--- src/rtl/contador_prog_if.sv ---
// Control and status bundle of the programmable counter.
// The master side drives the controls and the slave side (the counter)
// returns the registered status.
interface contador_prog_if #(
  parameter int BITS     = 29,
  parameter int PRE_BITS = 8
);
  logic                Enable;
  logic                up_down;
  logic                saturate;
  logic                load;
  logic [BITS-1:0]     load_value;
  logic [BITS-1:0]     limit;
  logic [PRE_BITS-1:0] prescale;
  logic                clear_flag;
  logic [BITS-1:0]     count;
  logic                tc;
  logic                wrap_flag;

  modport master (
    output Enable, up_down, saturate, load, load_value, limit, prescale, clear_flag,
    input  count, tc, wrap_flag
  );

  modport slave (
    input  Enable, up_down, saturate, load, load_value, limit, prescale, clear_flag,
    output count, tc, wrap_flag
  );
endinterface

--- src/rtl/contador_prog.sv ---
// Programmable counter clocked on the falling edge of NEclk.
// Features: active-low enable, prescaler, up/down, wrap or saturate,
// synchronous load, terminal-count pulse and sticky wrap flag.
module contador_prog #(
  parameter int BITS     = 29,
  parameter int PRE_BITS = 8
) (
  input logic            NEclk,
  input logic            reset,
  contador_prog_if.slave bus
);

  localparam logic [BITS-1:0]     ONE     = {{(BITS-1){1'b0}}, 1'b1};
  localparam logic [PRE_BITS-1:0] PRE_ONE = {{(PRE_BITS-1){1'b0}}, 1'b1};

  logic [BITS-1:0]     r_count;
  logic [PRE_BITS-1:0] r_pre_cnt;
  logic                r_tc;
  logic                r_wrap_flag;

  logic [BITS-1:0]     w_count_next;
  logic [PRE_BITS-1:0] w_pre_cnt_next;
  logic                w_tc_next;
  logic                w_wrap_flag_next;
  logic                w_wrap_set;
  logic                w_pre_done;
  logic                w_up_term;
  logic                w_dn_term;

  // The prescaler fires once its phase has reached the programmed divide value;
  // the >= compare keeps it well-behaved when prescale shrinks mid-count.
  assign w_pre_done = (r_pre_cnt >= bus.prescale);
  // Up-counting treats anything at or above limit as terminal (covers loads above limit).
  assign w_up_term  = (r_count >= bus.limit);
  assign w_dn_term  = (r_count == '0);

  // Next-state computation: load beats a prescaled step; reset is applied in the register.
  always_comb begin
    w_count_next   = r_count;
    w_pre_cnt_next = r_pre_cnt;
    w_tc_next      = 1'b0;
    w_wrap_set     = 1'b0;
    if (bus.load) begin
      w_count_next   = bus.load_value;
      w_pre_cnt_next = '0;
    end else if (!bus.Enable) begin
      if (w_pre_done) begin
        w_pre_cnt_next = '0;
        if (bus.up_down) begin
          if (!w_up_term) begin
            w_count_next = r_count + ONE;
          end else begin
            w_tc_next = 1'b1;
            if (bus.saturate) begin
              // Clamp a value that was loaded above limit; otherwise hold.
              w_count_next = bus.limit;
            end else begin
              w_count_next = '0;
              w_wrap_set   = 1'b1;
            end
          end
        end else begin
          if (!w_dn_term) begin
            w_count_next = r_count - ONE;
          end else begin
            w_tc_next = 1'b1;
            if (bus.saturate) begin
              w_count_next = '0;
            end else begin
              w_count_next = bus.limit;
              w_wrap_set   = 1'b1;
            end
          end
        end
      end else begin
        w_pre_cnt_next = r_pre_cnt + PRE_ONE;
      end
    end
  end

  // Sticky flag: a new wrap wins over a clear requested on the same edge.
  always_comb begin
    w_wrap_flag_next = r_wrap_flag;
    if (w_wrap_set) begin
      w_wrap_flag_next = 1'b1;
    end else if (bus.clear_flag) begin
      w_wrap_flag_next = 1'b0;
    end
  end

  // State register on the falling edge with synchronous reset.
  always_ff @(negedge NEclk) begin
    if (reset) begin
      r_count     <= '0;
      r_pre_cnt   <= '0;
      r_tc        <= 1'b0;
      r_wrap_flag <= 1'b0;
    end else begin
      r_count     <= w_count_next;
      r_pre_cnt   <= w_pre_cnt_next;
      r_tc        <= w_tc_next;
      r_wrap_flag <= w_wrap_flag_next;
    end
  end

  assign bus.count     = r_count;
  assign bus.tc        = r_tc;
  assign bus.wrap_flag = r_wrap_flag;

endmodule

--- src/flat_wrapper.sv ---
// flat-port wrapper written by rule: the top's interface ports become plain ports
module contador_prog_flat 
#(
  parameter int BITS     = 29,
  parameter int PRE_BITS = 8
)
  (NEclk, reset, bus_Enable, bus_up_down, bus_saturate, bus_load, bus_load_value, bus_limit, bus_prescale, bus_clear_flag, bus_count, bus_tc, bus_wrap_flag);
  contador_prog_if #(.BITS(BITS), .PRE_BITS(PRE_BITS)) bus_i ();
  input logic NEclk;
  input logic reset;
  input wire logic [$bits(bus_i.Enable)-1:0] bus_Enable;
  input wire logic [$bits(bus_i.up_down)-1:0] bus_up_down;
  input wire logic [$bits(bus_i.saturate)-1:0] bus_saturate;
  input wire logic [$bits(bus_i.load)-1:0] bus_load;
  input wire logic [$bits(bus_i.load_value)-1:0] bus_load_value;
  input wire logic [$bits(bus_i.limit)-1:0] bus_limit;
  input wire logic [$bits(bus_i.prescale)-1:0] bus_prescale;
  input wire logic [$bits(bus_i.clear_flag)-1:0] bus_clear_flag;
  output wire logic [$bits(bus_i.count)-1:0] bus_count;
  output wire logic [$bits(bus_i.tc)-1:0] bus_tc;
  output wire logic [$bits(bus_i.wrap_flag)-1:0] bus_wrap_flag;
  assign bus_i.Enable = bus_Enable;
  assign bus_i.up_down = bus_up_down;
  assign bus_i.saturate = bus_saturate;
  assign bus_i.load = bus_load;
  assign bus_i.load_value = bus_load_value;
  assign bus_i.limit = bus_limit;
  assign bus_i.prescale = bus_prescale;
  assign bus_i.clear_flag = bus_clear_flag;
  assign bus_count = bus_i.count;
  assign bus_tc = bus_i.tc;
  assign bus_wrap_flag = bus_i.wrap_flag;
  contador_prog #(.BITS(BITS), .PRE_BITS(PRE_BITS)) u_core (.NEclk(NEclk), .reset(reset), .bus(bus_i));
endmodule
--- config.mk ---
export PLATFORM = ihp-sg13g2
export DESIGN_NAME = contador_prog_flat
export DESIGN_NICKNAME = d
export VERILOG_FILES = /design/src/rtl/contador_prog_if.sv /design/src/rtl/contador_prog.sv /design/src/flat_wrapper.sv
export SDC_FILE = /design/constraint.sdc
export NUM_CORES = 1
export LEC_CHECK = 0
export ABC_CLOCK_PERIOD_IN_PS = 2100
export BUFFER_PORTS_ARGS = -buffer_cell sg13g2_buf_2
export CORE_UTILIZATION = 35
export CTS_CLUSTER_SIZE = 8
export DETAILED_ROUTE_END_ITERATION = 10
export MAX_ROUTING_LAYER = Metal4
export SYNTH_ARGS = -nofsm -noshare
export SYNTH_HDL_FRONTEND = slang
export SYNTH_SLANG_ARGS = --single-unit
--- constraint.sdc ---
create_clock -name NEclk -period 2.1 [get_ports NEclk]
set_input_delay 0 -clock NEclk [delete_from_list [all_inputs] [get_ports NEclk]]
set_output_delay 0 -clock NEclk [all_outputs]
set_load 0.005 [all_outputs]
==> summary.md, run 1 <==
| Metric | Value |
|---|---|
| DRC violations left | `0` |
| Tap Cells | `0` |
| Layout Skew | `0.0113 ns` |
| Most frequent cells in the layout | `buf_1, buf_2, o21ai_1, inv_1, nor2_1` |
| Max-fanout violation count | `0` |
| H-tree Lvls | `3` |
| DIE WIDTH | `approximately 180 um` |
| Die H | `185 um` |
| Crit-path cells | `buf_16, nand2b_1, o21ai_1, a221oi_1, buf_2, nand3_1, and3_1, a21o_1, nor3_2, buf_2, buf_8, buf_1, buf_1, a22oi_1, a221oi_1` |
| Critical-path maximum fanout | `7` |
| Synthesized area | `0.00783 sq mm` |
| I/O Buffers | `103` |
| Root Buffer | `buf_8` |
| Max cap viols | `0` |
| Final design instance area without fill | `0.0108 sq mm` |
| PnR worst setup slack | `-0.375 ns` |
| Diodes inserted | `0` |
| GRT Resource Usage Total | `0.128` |
| Post-synthesis compound-gate area fraction | `0.260` |
| Final setup fails | `31` |
| Arr. time, crit path | `1.50 ns` |
| Max-Slew Margin vs Limit | `0.859` |
| Largest net degree at the start of global routing | `9` |
| Post-Route WL | `23.9 mm` |
| Syn Inst Count | `651` |
| HPWL after DPL | `18.9 mm` |
| Top FF cell, synth | `dfrbpq_1` |
| Critical Path Sink Type | `flop` |
| Fin. max-slew vios | `0` |
| VDD IR-drop max | `5.58 mV` |
| Storage element area | `0.00191 sq mm` |
| CP Data Required Time | `around 1.1 ns` |
| Pwr Density | `216 mW/mm^2` |
| Xor and xnor area share after synthesis | `0.0686` |
| Syn avg cell area | `12.0 sq um` |
| Post-synthesis sequential area ratio | `0.244` |
| Flops & latches, synth | `39` |
| Overall die area | `0.0341 sq mm` |
| Fill cells | `1425` |
| Final hold slack | `0.314 ns` |
| Clock Tree Buf Depth | `2` |
| Main combinational cell family by area after synthesis | `simple AND/OR/NAND/NOR gates` |
| Clk Latency, worst-skew pair | `about 0.22 ns` |
| Total global routing overflow | `0` |
| Routed Antenna Nets | `0` |
| Power consumption | `around 2300 uW` |
| WP buf/inv | `6` |
| Share of post-route cells with drive strength above 1 | `0.203` |
| Hold buffer count at CTS | `0` |
| Hold crit path type | `flop to flop` |
| Row Count | `39` |
| Total CTS buffers | `9` |
| Tightest Pin Transition | `between 0.3 and 0.4 ns` |
| Simple-Gate Fraction of Synth Area | `0.318` |
| Final Non-Filler Cells | `approximately 960` |
| Via/cell ratio | `between 5 and 6` |
| Worst setup SP type | `input port` |
| Cells after DPL | `894` |
| Critical Path Max Stage Delay | `around 0.15 ns` |
| Initial antenna violation count | `0` |
| Warnings, synthesis | `1` |
| Clk sinks | `39` |
| Failing checks | `setup timing` |
| I/O pins | `104` |
| First-pass GRT wire length | `around 36 mm` |
| Vias in the first global route | `5717` |
| Starting Density | `0.356` |
| Yosys cell types | `35` |
| Mux cell area share after synthesis | `0.0164` |
| WS Path Type | `input port to flop` |
| Area Overhead vs Synth | `38.5%` |
| CP delay by family, top | `buffers and inverters` |
| CTS clk-pin slew, worst paths | `around 0.02 ns` |
| Dpl cell area | `0.00989 sq mm` |
| Status | `finished with violations` |
| DP Worst Slack | `-0.574 ns` |
| Nets | `~1000` |
| Drt wl/cell | `24.9 um` |
| Most common cell after layout, fill and taps aside | `buf_1` |
| Drt first pass iters | `4` |
| CP max-delay cell | `a221oi_1` |
| Total vias in the final route | `5495` |
| Hold violation total from the final report | `0` |
| Global placement routability congestion | `0.644` |
| TritonCTS clock tree | `done` |
| DR iter-0 viols | `343` |
| Core Area | `0.0220 sq mm` |
| RSZ-0062 raised after global routing | `true` |
| Area of the multi-input gates | `0.00541 sq mm` |
| Lkg Pwr | `0.739 uW` |
-- Yosys cell counts, drive strengths merged, types with 28 or more instances --
cell type,count,area (sq um)
nor2,57,417
buf,61,537
a21oi,49,445
nor3,28,269
nor2b,32,290
a221oi,34,494
dfrbpq,39,1910
xnor2,28,406
o21ai,73,662
nand2b,35,318
inv,34,185
nand2,52,377
-- area by class of cell --
class	instances	area share
Timing Repair Buffer	282	0.243
Clock inverter	40	0.0201
Sequential cell	39	0.176
Inverter	33	0.0166
Clock buffer	9	0.0196
Tie cell	39	0.0261
Multi-Input combinational cell	516	0.498
-- metal layers --
layer / track usage / vias to the layer above / wire length, um
Metal1: - / 2908 / -
Metal3: 0.160 / 155 / 11200
Metal5: - / - / 0
Metal4: 0.00277 / 0 / 860
Metal2: 0.211 / 2432 / 11800
-- worst reg2reg max path: stages, from the launching register on --
cell	delay, ns
dfrbpq_1	0.19
or4_1	0.24
nor3_2	0.10
nand3_1	0.25
nor4_2	0.25
and3_1	0.25
and2_1	0.20
or2_2	0.14
buf_8	0.09
a221oi_1	0.08
a221oi_1	0.14
-- worst paths after layout --
kind | from | end | slack (ns) | cells after the start
setup / recovery | bus_limit[11] | u_core.bus.count[22] | -0.38 | 15
hold / removal | u_core.bus.wrap_flag | u_core.bus.wrap_flag | 0.31 | 2
hold reg to reg | u_core.bus.wrap_flag | u_core.bus.wrap_flag | 0.31 | 2
setup reg to reg | u_core.bus.count[0] | u_core.bus.count[21] | 0.01 | 10
-- flip-flops by register name, indices dropped and copies added (netlist names) --
name	count
u_core.bus.tc	1
u_core.r_pre_cnt	8
u_core.bus.wrap_flag	1
u_core.bus.count	29
-- metrics by stage --
| stage | util | TNS (ns) |
|---|---|---|
| final | 0.493 | -9.17 |
| after global routing | 0.493 | -11.47 |
| after CTS | 0.480 | -6.43 |
| after detailed placement | 0.450 | -17.33 |
| after global placement | 0.450 | -15.45 |
| after floorplan | - | -5.88 |
-- power breakdown --
part           switching, uW  internal [uW]
logic                    297            264
clock network            334            375
registers               28.2           1050
total                    659           1680
-- timing repair --
action / in CTS / in global routing
pin swaps: 22 / 27
gates resized for setup: 26 / 28
setup endpoints to repair: 31 / 39
gates cloned: 0 / 0
setup buffers: 8 / 12
-- cells by family after synthesis --
group	Yosys count
other	1
buffers and inverters	95
AO/OA/AOI/OAI	194
flip-flops	39
AND/OR/NAND/NOR	279
XOR/XNOR	37
multiplexers	6
Power figures use the tool's default switching activity.
==> run 2, diff against run 1 <==
--- a/config.mk
+++ b/config.mk
@@ -5,8 +5,9 @@
 export SDC_FILE = /design/constraint.sdc
 export NUM_CORES = 1
 export LEC_CHECK = 0
-export ABC_CLOCK_PERIOD_IN_PS = 2100
+export ABC_CLOCK_PERIOD_IN_PS = 2300
 export BUFFER_PORTS_ARGS = -buffer_cell sg13g2_buf_2
+export CAP_MARGIN = 10
 export CORE_UTILIZATION = 35
 export CTS_CLUSTER_SIZE = 8
 export DETAILED_ROUTE_END_ITERATION = 10
==> constraint.sdc (replaced) <==
create_clock -name NEclk -period 2.3 [get_ports NEclk]
set_input_delay 0 -clock NEclk [delete_from_list [all_inputs] [get_ports NEclk]]
set_output_delay 0 -clock NEclk [all_outputs]
set_load 0.005 [all_outputs]
==> run 2 against run 1 <==
  * The flow still finishes with violations (setup timing)
  * Sequential cell count unchanged
  * Core utilization down 0.14 points
  * Sequential share of layout area up 0.050 points
  * Routed wire length up 1.6%
  * First-iteration DRC count up 4.4%
  * Setup slack better by 0.10 ns
  * Cell area down 0.28%
  * Critical endpoint is now u_core.bus.count[18]
  * Largest cell class unchanged
==> summary.md, run 2 (synthesized netlist as in run 1, its figures left out) <==
| Metric | Value |
|---|---|
| Max-Slew Margin vs Limit | `0.853` |
| Overall die area | `0.0341 sq mm` |
| Fill cells | `about 1400` |
| Total CTS buffers | `9` |
| DIE WIDTH | `approximately 180 um` |
| Drt wl/cell | `25.4 um` |
| Share of post-route cells with drive strength above 1 | `0.207` |
| TritonCTS clock tree | `done` |
| Hold violation total from the final report | `0` |
| Drt first pass iters | `5` |
| Clk sinks | `39` |
| Area Overhead vs Synth | `38.1%` |
| Clock Tree Buf Depth | `2` |
| DR iter-0 viols | `358` |
| Arr. time, crit path | `around 1.5 ns` |
| Diodes inserted | `0` |
| Setup crit start | `bus_limit[6]` |
| Lkg Pwr | `roughly 0.74 uW` |
| Final Util | `0.492` |
| Post-Route WL | `24.3 mm` |
| Largest net degree at the start of global routing | `9` |
| First-pass GRT wire length | `36.9 mm` |
| Most frequent cells in the layout | `buf_1, buf_2, o21ai_1, inv_1, nor2_1` |
| Global placement routability congestion | `0.647` |
| DRC violations left | `0` |
| Routed Antenna Nets | `0` |
| Tap Cells | `0` |
| Layout Skew | `about 0.01 ns` |
| Critical R2R Launch | `u_core.bus.count[0]` |
| Row Count | `39` |
| Pwr Density | `approximately 200 mW/mm^2` |
| Largest register FFs | `29` |
| Comb power frac | `0.239` |
| Internal | `1530 uW` |
| Crit Reg-Reg Endpoint | `u_core.bus.count[26]` |
| WS Path Type | `input port to flop` |
| Via/cell ratio | `5.94` |
| Critical-path maximum fanout | `3` |
| Most common cell after layout, fill and taps aside | `buf_1` |
| Clk Latency, worst-skew pair | `0.22 ns` |
| Total global routing overflow | `0` |
| Final setup fails | `31` |
| Nets | `1030` |
| Sw power | `597 uW` |
| Hold crit path type | `flop to flop` |
| PnR worst setup slack | `-0.272 ns` |
| GRT Resource Usage Total | `0.130` |
| Initial antenna violation count | `0` |
| CP Data Required Time | `1.23 ns` |
| Tightest Pin Transition | `~0.37 ns` |
| I/O Buffers | `103` |
| Failing checks | `setup timing` |
| Reg-to-reg slack, setup | `0.12 ns` |
| Starting Density | `0.356` |
| Status | `finished with violations` |
| Core Area | `0.0220 sq mm` |
| Total vias in the final route | `5675` |
| Die H | `between 150 and 200 um` |
| Power share of the clock group | `0.301` |
| VDD IR-drop max | `3.89 mV` |
| Fin. max-slew vios | `0` |
| Max cap viols | `0` |
| R2R depth | `11` |
| HPWL after DPL | `19.2 mm` |
| Root Buffer | `buf_8` |
| Setup crit end | `u_core.bus.count[18]` |
| Critical Path Sink Type | `flop` |
| Sequential power share | `0.460` |
| Worst setup SP type | `input port` |
| I/O pins | `104` |
| H-tree Lvls | `3` |
| CTS clk-pin slew, worst paths | `0.02 ns` |
| Vias in the first global route | `5750` |
| DP Worst Slack | `-0.523 ns` |
| Switch share | `0.280` |
| Max-fanout violation count | `0` |
| RSZ-0062 raised after global routing | `true` |
[run 2: cell types whose count changed in the layout (fill, tap and decap cells not counted), sizes merged]
cell / previous run / this run
buf: 291 / 289
[run 2: area by class of cell]
type	instances	area [sq um]	share of cell area
multi-input combinational	516	5400	0.499
timing repair buffer	280	2610	0.242
sequential	39	1910	0.177
tie	39	283	0.0262
clock inverter	40	218	0.0201
clock buffer	9	212	0.0196
inverter	33	180	0.0166
[run 2: worst max-delay path, stage by stage]
cell      delay (ns)
buf_16          0.05
nand2b_1        0.06
o21ai_1         0.10
a221oi_1        0.21
o21ai_1         0.11
and3_1          0.11
buf_2           0.08
a21oi_2         0.10
nand3_1         0.18
buf_2           0.15
mux4_1          0.20
a221oi_1        0.14
[run 2: worst min-delay path by stage]
stage / start / to / slack [ns] / cells after the start
final: u_core.r_pre_cnt[0] / u_core.r_pre_cnt[0] / 0.31 / 2
after detailed placement: u_core.bus.wrap_flag / u_core.bus.wrap_flag / 0.31 / 2
after global placement: u_core.bus.wrap_flag / u_core.bus.wrap_flag / 0.29 / 2
after floorplan: u_core.bus.wrap_flag / u_core.bus.wrap_flag / 0.28 / 2
after CTS: u_core.r_pre_cnt[0] / u_core.r_pre_cnt[0] / 0.32 / 2
after global routing: u_core.r_pre_cnt[0] / u_core.r_pre_cnt[0] / 0.35 / 2
[run 2: timing repair]
| item | 4_1_cts | 5_1_grt |
|---|---|---|
| gates cloned | 0 | 0 |
| pin swaps | 26 | 33 |
| setup endpoints to repair | 31 | 38 |
| setup buffers | 11 | 13 |
| hold endpoints to repair | 0 | 0 |
| hold buffers | 0 | 0 |
| resized for setup | 32 | 38 |
[run 2: power groups by stage]
stage	Combinational, uW	Sequential [uW]	Clock, uW
6_report	510	980	642
5_1_grt	556	982	703
4_1_cts	482	980	638
3_5_place_dp	456	986	74.1
3_3_place_gp	453	985	74.1
2_1_floorplan	293	970	74.1
[run 2: layer usage]
layer / wire length, um / GRT usage / vias to the layer above
Metal1: - / - / 2902
Metal2: 11800 / 0.220 / 2570
Metal3: 11400 / 0.162 / 203
Metal4: 1160 / 0 / 0
Metal5: 0 / - / -
[run 2: per-stage QoR]
stage / hold WS (ns) / power (uW) / std cells / instance area [sq um] / TNS, ns
final: 0.315 / 2130 / 956 / 10800 / -5.75
after global routing: 0.346 / 2240 / 956 / 10800 / -8.38
after CTS: 0.323 / 2100 / 947 / 10600 / -4.33
after detailed placement: 0.309 / 1520 / 888 / 9820 / -13.74
after floorplan: 0.285 / 1340 / 689 / 8250 / -2.80
after global placement: 0.287 / 1510 / 888 / 9820 / -12.49
==> run 3, diff against run 2 <==
--- a/config.mk
+++ b/config.mk
@@ -8,10 +8,14 @@
 export ABC_CLOCK_PERIOD_IN_PS = 2300
 export BUFFER_PORTS_ARGS = -buffer_cell sg13g2_buf_2
 export CAP_MARGIN = 10
+export CELL_PAD_IN_SITES_DETAIL_PLACEMENT = 1
+export CELL_PAD_IN_SITES_GLOBAL_PLACEMENT = 1
 export CORE_UTILIZATION = 35
 export CTS_CLUSTER_SIZE = 8
 export DETAILED_ROUTE_END_ITERATION = 10
 export MAX_ROUTING_LAYER = Metal4
+export PLACE_DENSITY_LB_ADDON = 0.1
+export RECOVER_POWER = 50
 export SYNTH_ARGS = -nofsm -noshare
 export SYNTH_HDL_FRONTEND = slang
 export SYNTH_SLANG_ARGS = --single-unit
==> run 3 against run 2 <==
  * Combinational power increased by 3%
  * Largest cell class unchanged
  * The run still ends with setup timing unresolved
  * Cell count unchanged
  * Hold slack about the same
  * Clock skew increased by 0.0065 ns
  * Core utilization increased by 0.35 points
  * Critical path type unchanged
==> summary.md, run 3 (synthesized netlist as in run 1, its figures left out) <==
| Metric | Value |
|---|---|
| Hold buffer count at CTS | `0` |
| Clock Tree Buf Depth | `2` |
| CP max-delay cell | `nor3_2` |
| Via/cell ratio | `5.96` |
| I/O Buffers | `103` |
| Final design instance area without fill | `0.0109 sq mm` |
| Worst setup SP type | `input port` |
| DRT Metal2 WL | `14.7 mm` |
| Most frequent cells in the layout | `buf_1, buf_2, o21ai_1, inv_1, nor2_1` |
| I/O pins | `104` |
| Fill cells | `1711` |
| Max-Slew Margin vs Limit | `0.863` |
| Status | `finished with violations` |
| Critical-path maximum fanout | `8` |
| Initial antenna violation count | `0` |
| Hold violation total from the final report | `0` |
| Drt wl/cell | `28.4 um` |
| TritonCTS clock tree | `done` |
| CTS clk-pin slew, worst paths | `roughly 0.03 ns` |
| Failing checks | `setup timing` |
| Total vias in the final route | `approximately 5700` |
| PnR worst setup slack | `-0.273 ns` |
| H-tree Lvls | `3` |
| Post-Route WL | `27.2 mm` |
| Vias in the first global route | `5839` |
| Critical Path Max Stage Delay | `~0.15 ns` |
| Row Count | `39` |
| Detail Route Metal3 WL | `11.2 mm` |
| Most common cell after layout, fill and taps aside | `buf_1` |
| Global placement routability congestion | `roughly 0.62` |
| VDD IR-drop max | `4.78 mV` |
| WS Path Type | `input port to flop` |
| Max cap viols | `0` |
| Tightest Pin Transition | `0.343 ns` |
| Clk sinks | `39` |
| Routed wl Metal4 | `1.33 mm` |
| Overall die area | `0.0341 sq mm` |
| Hold crit path type | `flop to flop` |
| Dpl cell area | `0.00986 sq mm` |
| Largest net degree at the start of global routing | `9` |
| Area Overhead vs Synth | `39.1%` |
| Crit-path cells | `buf_16, nand2b_2, o21ai_1, a221oi_1, buf_2, nand3_1, and3_1, a21o_1, nor3_2, buf_2, buf_8, buf_1, a21oi_2, or3_1, o21ai_1` |
| Routed Antenna Nets | `0` |
| HPWL after DPL | `21.8 mm` |
| Total global routing overflow | `0` |
| Share of post-route cells with drive strength above 1 | `0.198` |
| Clk Latency, worst-skew pair | `between 0.2 and 0.25 ns` |
| RSZ-0062 raised after global routing | `true` |
| First-pass GRT wire length | `41.4 mm` |
| Total CTS buffers | `9` |
| Final setup fails | `31` |
| Core Area | `approximately 0.022 sq mm` |
| Lkg Pwr | `0.647 uW` |
| Fin. max-slew vios | `0` |
| Starting Density | `0.356` |
| Drt first pass iters | `5` |
| DR iter-0 viols | `379` |
| Diodes inserted | `0` |
| Final Util | `0.495` |
| GRT Resource Usage Total | `0.148` |
| Largest register FFs | `29` |
| Die H | `around 180 um` |
| DRC violations left | `0` |
| Arr. time, crit path | `1.51 ns` |
| Nets | `~1000` |
| Layout Skew | `0.0168 ns` |
| Root Buffer | `buf_8` |
| Tap Cells | `0` |
| CP Data Required Time | `1.24 ns` |
| DIE WIDTH | `between 150 and 200 um` |
| Pwr Density | `199 mW/mm^2` |
| Critical Path Sink Type | `flop` |
| Max-fanout violation count | `0` |
run 3: cell count changes in the layout (fill, tap and decap cells not counted), moves of 4 or more:
cell,before,now
buf_1,134,141
buf_2,124,115
nor2_1,50,54
nor2_2,7,3
run 3: power breakdown:
| group | switching (uW) | internal (uW) |
|---|---|---|
| combinational | 280 | 243 |
| clock | 318 | 343 |
| sequential | 26.8 | 954 |
| total | 625 | 1540 |
run 3: cell type report:
class	instances	area, sq um	area share
multi-input combinational	516	5410	0.496
inverter	33	180	0.0165
sequential	39	1910	0.175
timing repair buffer	280	2680	0.246
clock inverter	40	218	0.0200
clock buffer	9	212	0.0195
tie	39	283	0.0260
run 3: worst paths after layout:
kind,slack (ns),endpoint,cells past startpoint,startpoint
setup / recovery,-0.27,u_core.bus.count[1],15,bus_limit[11]
hold / removal,0.32,u_core.bus.wrap_flag,2,u_core.bus.wrap_flag
setup reg to reg,-0.01,u_core.bus.count[19],10,u_core.bus.count[2]
hold reg to reg,0.32,u_core.bus.wrap_flag,2,u_core.bus.wrap_flag
run 3: stage by stage:
stage               hold WS [ns]  total power, uW  setup slack (ns)  setup TNS (ns)  cells
floorplan                  0.285             1340            -0.153           -2.80    689
global placement           0.290             1520            -0.744          -18.54    891
detailed placement         0.303             1530            -0.733          -18.91    891
CTS                        0.317             2140            -0.259           -6.27    950
global route               0.337             2300            -0.393          -10.16    956
finish                     0.315             2170            -0.273           -6.92    956
run 3: timing repair:
action	4_1_cts	5_1_grt
hold endpoints to repair	0	0
setup buffers	15	9
setup endpoints to repair	31	34
pin swaps	34	30
resized for setup	35	26
run 3: critical path, delay by kind of cell:
family	cells	cell delay, ns
AOI/OAI and AO/OA	5	0.43
buffers and inverters	5	0.51
and+or+nand+nor	5	0.57
run 3: per-layer routing:
metal | track usage | share of wire
Metal2 | 0.284 | 0.54
Metal3 | 0.155 | 0.41
Metal4 | 0.00342 | 0.049
Metal5 | - | 0
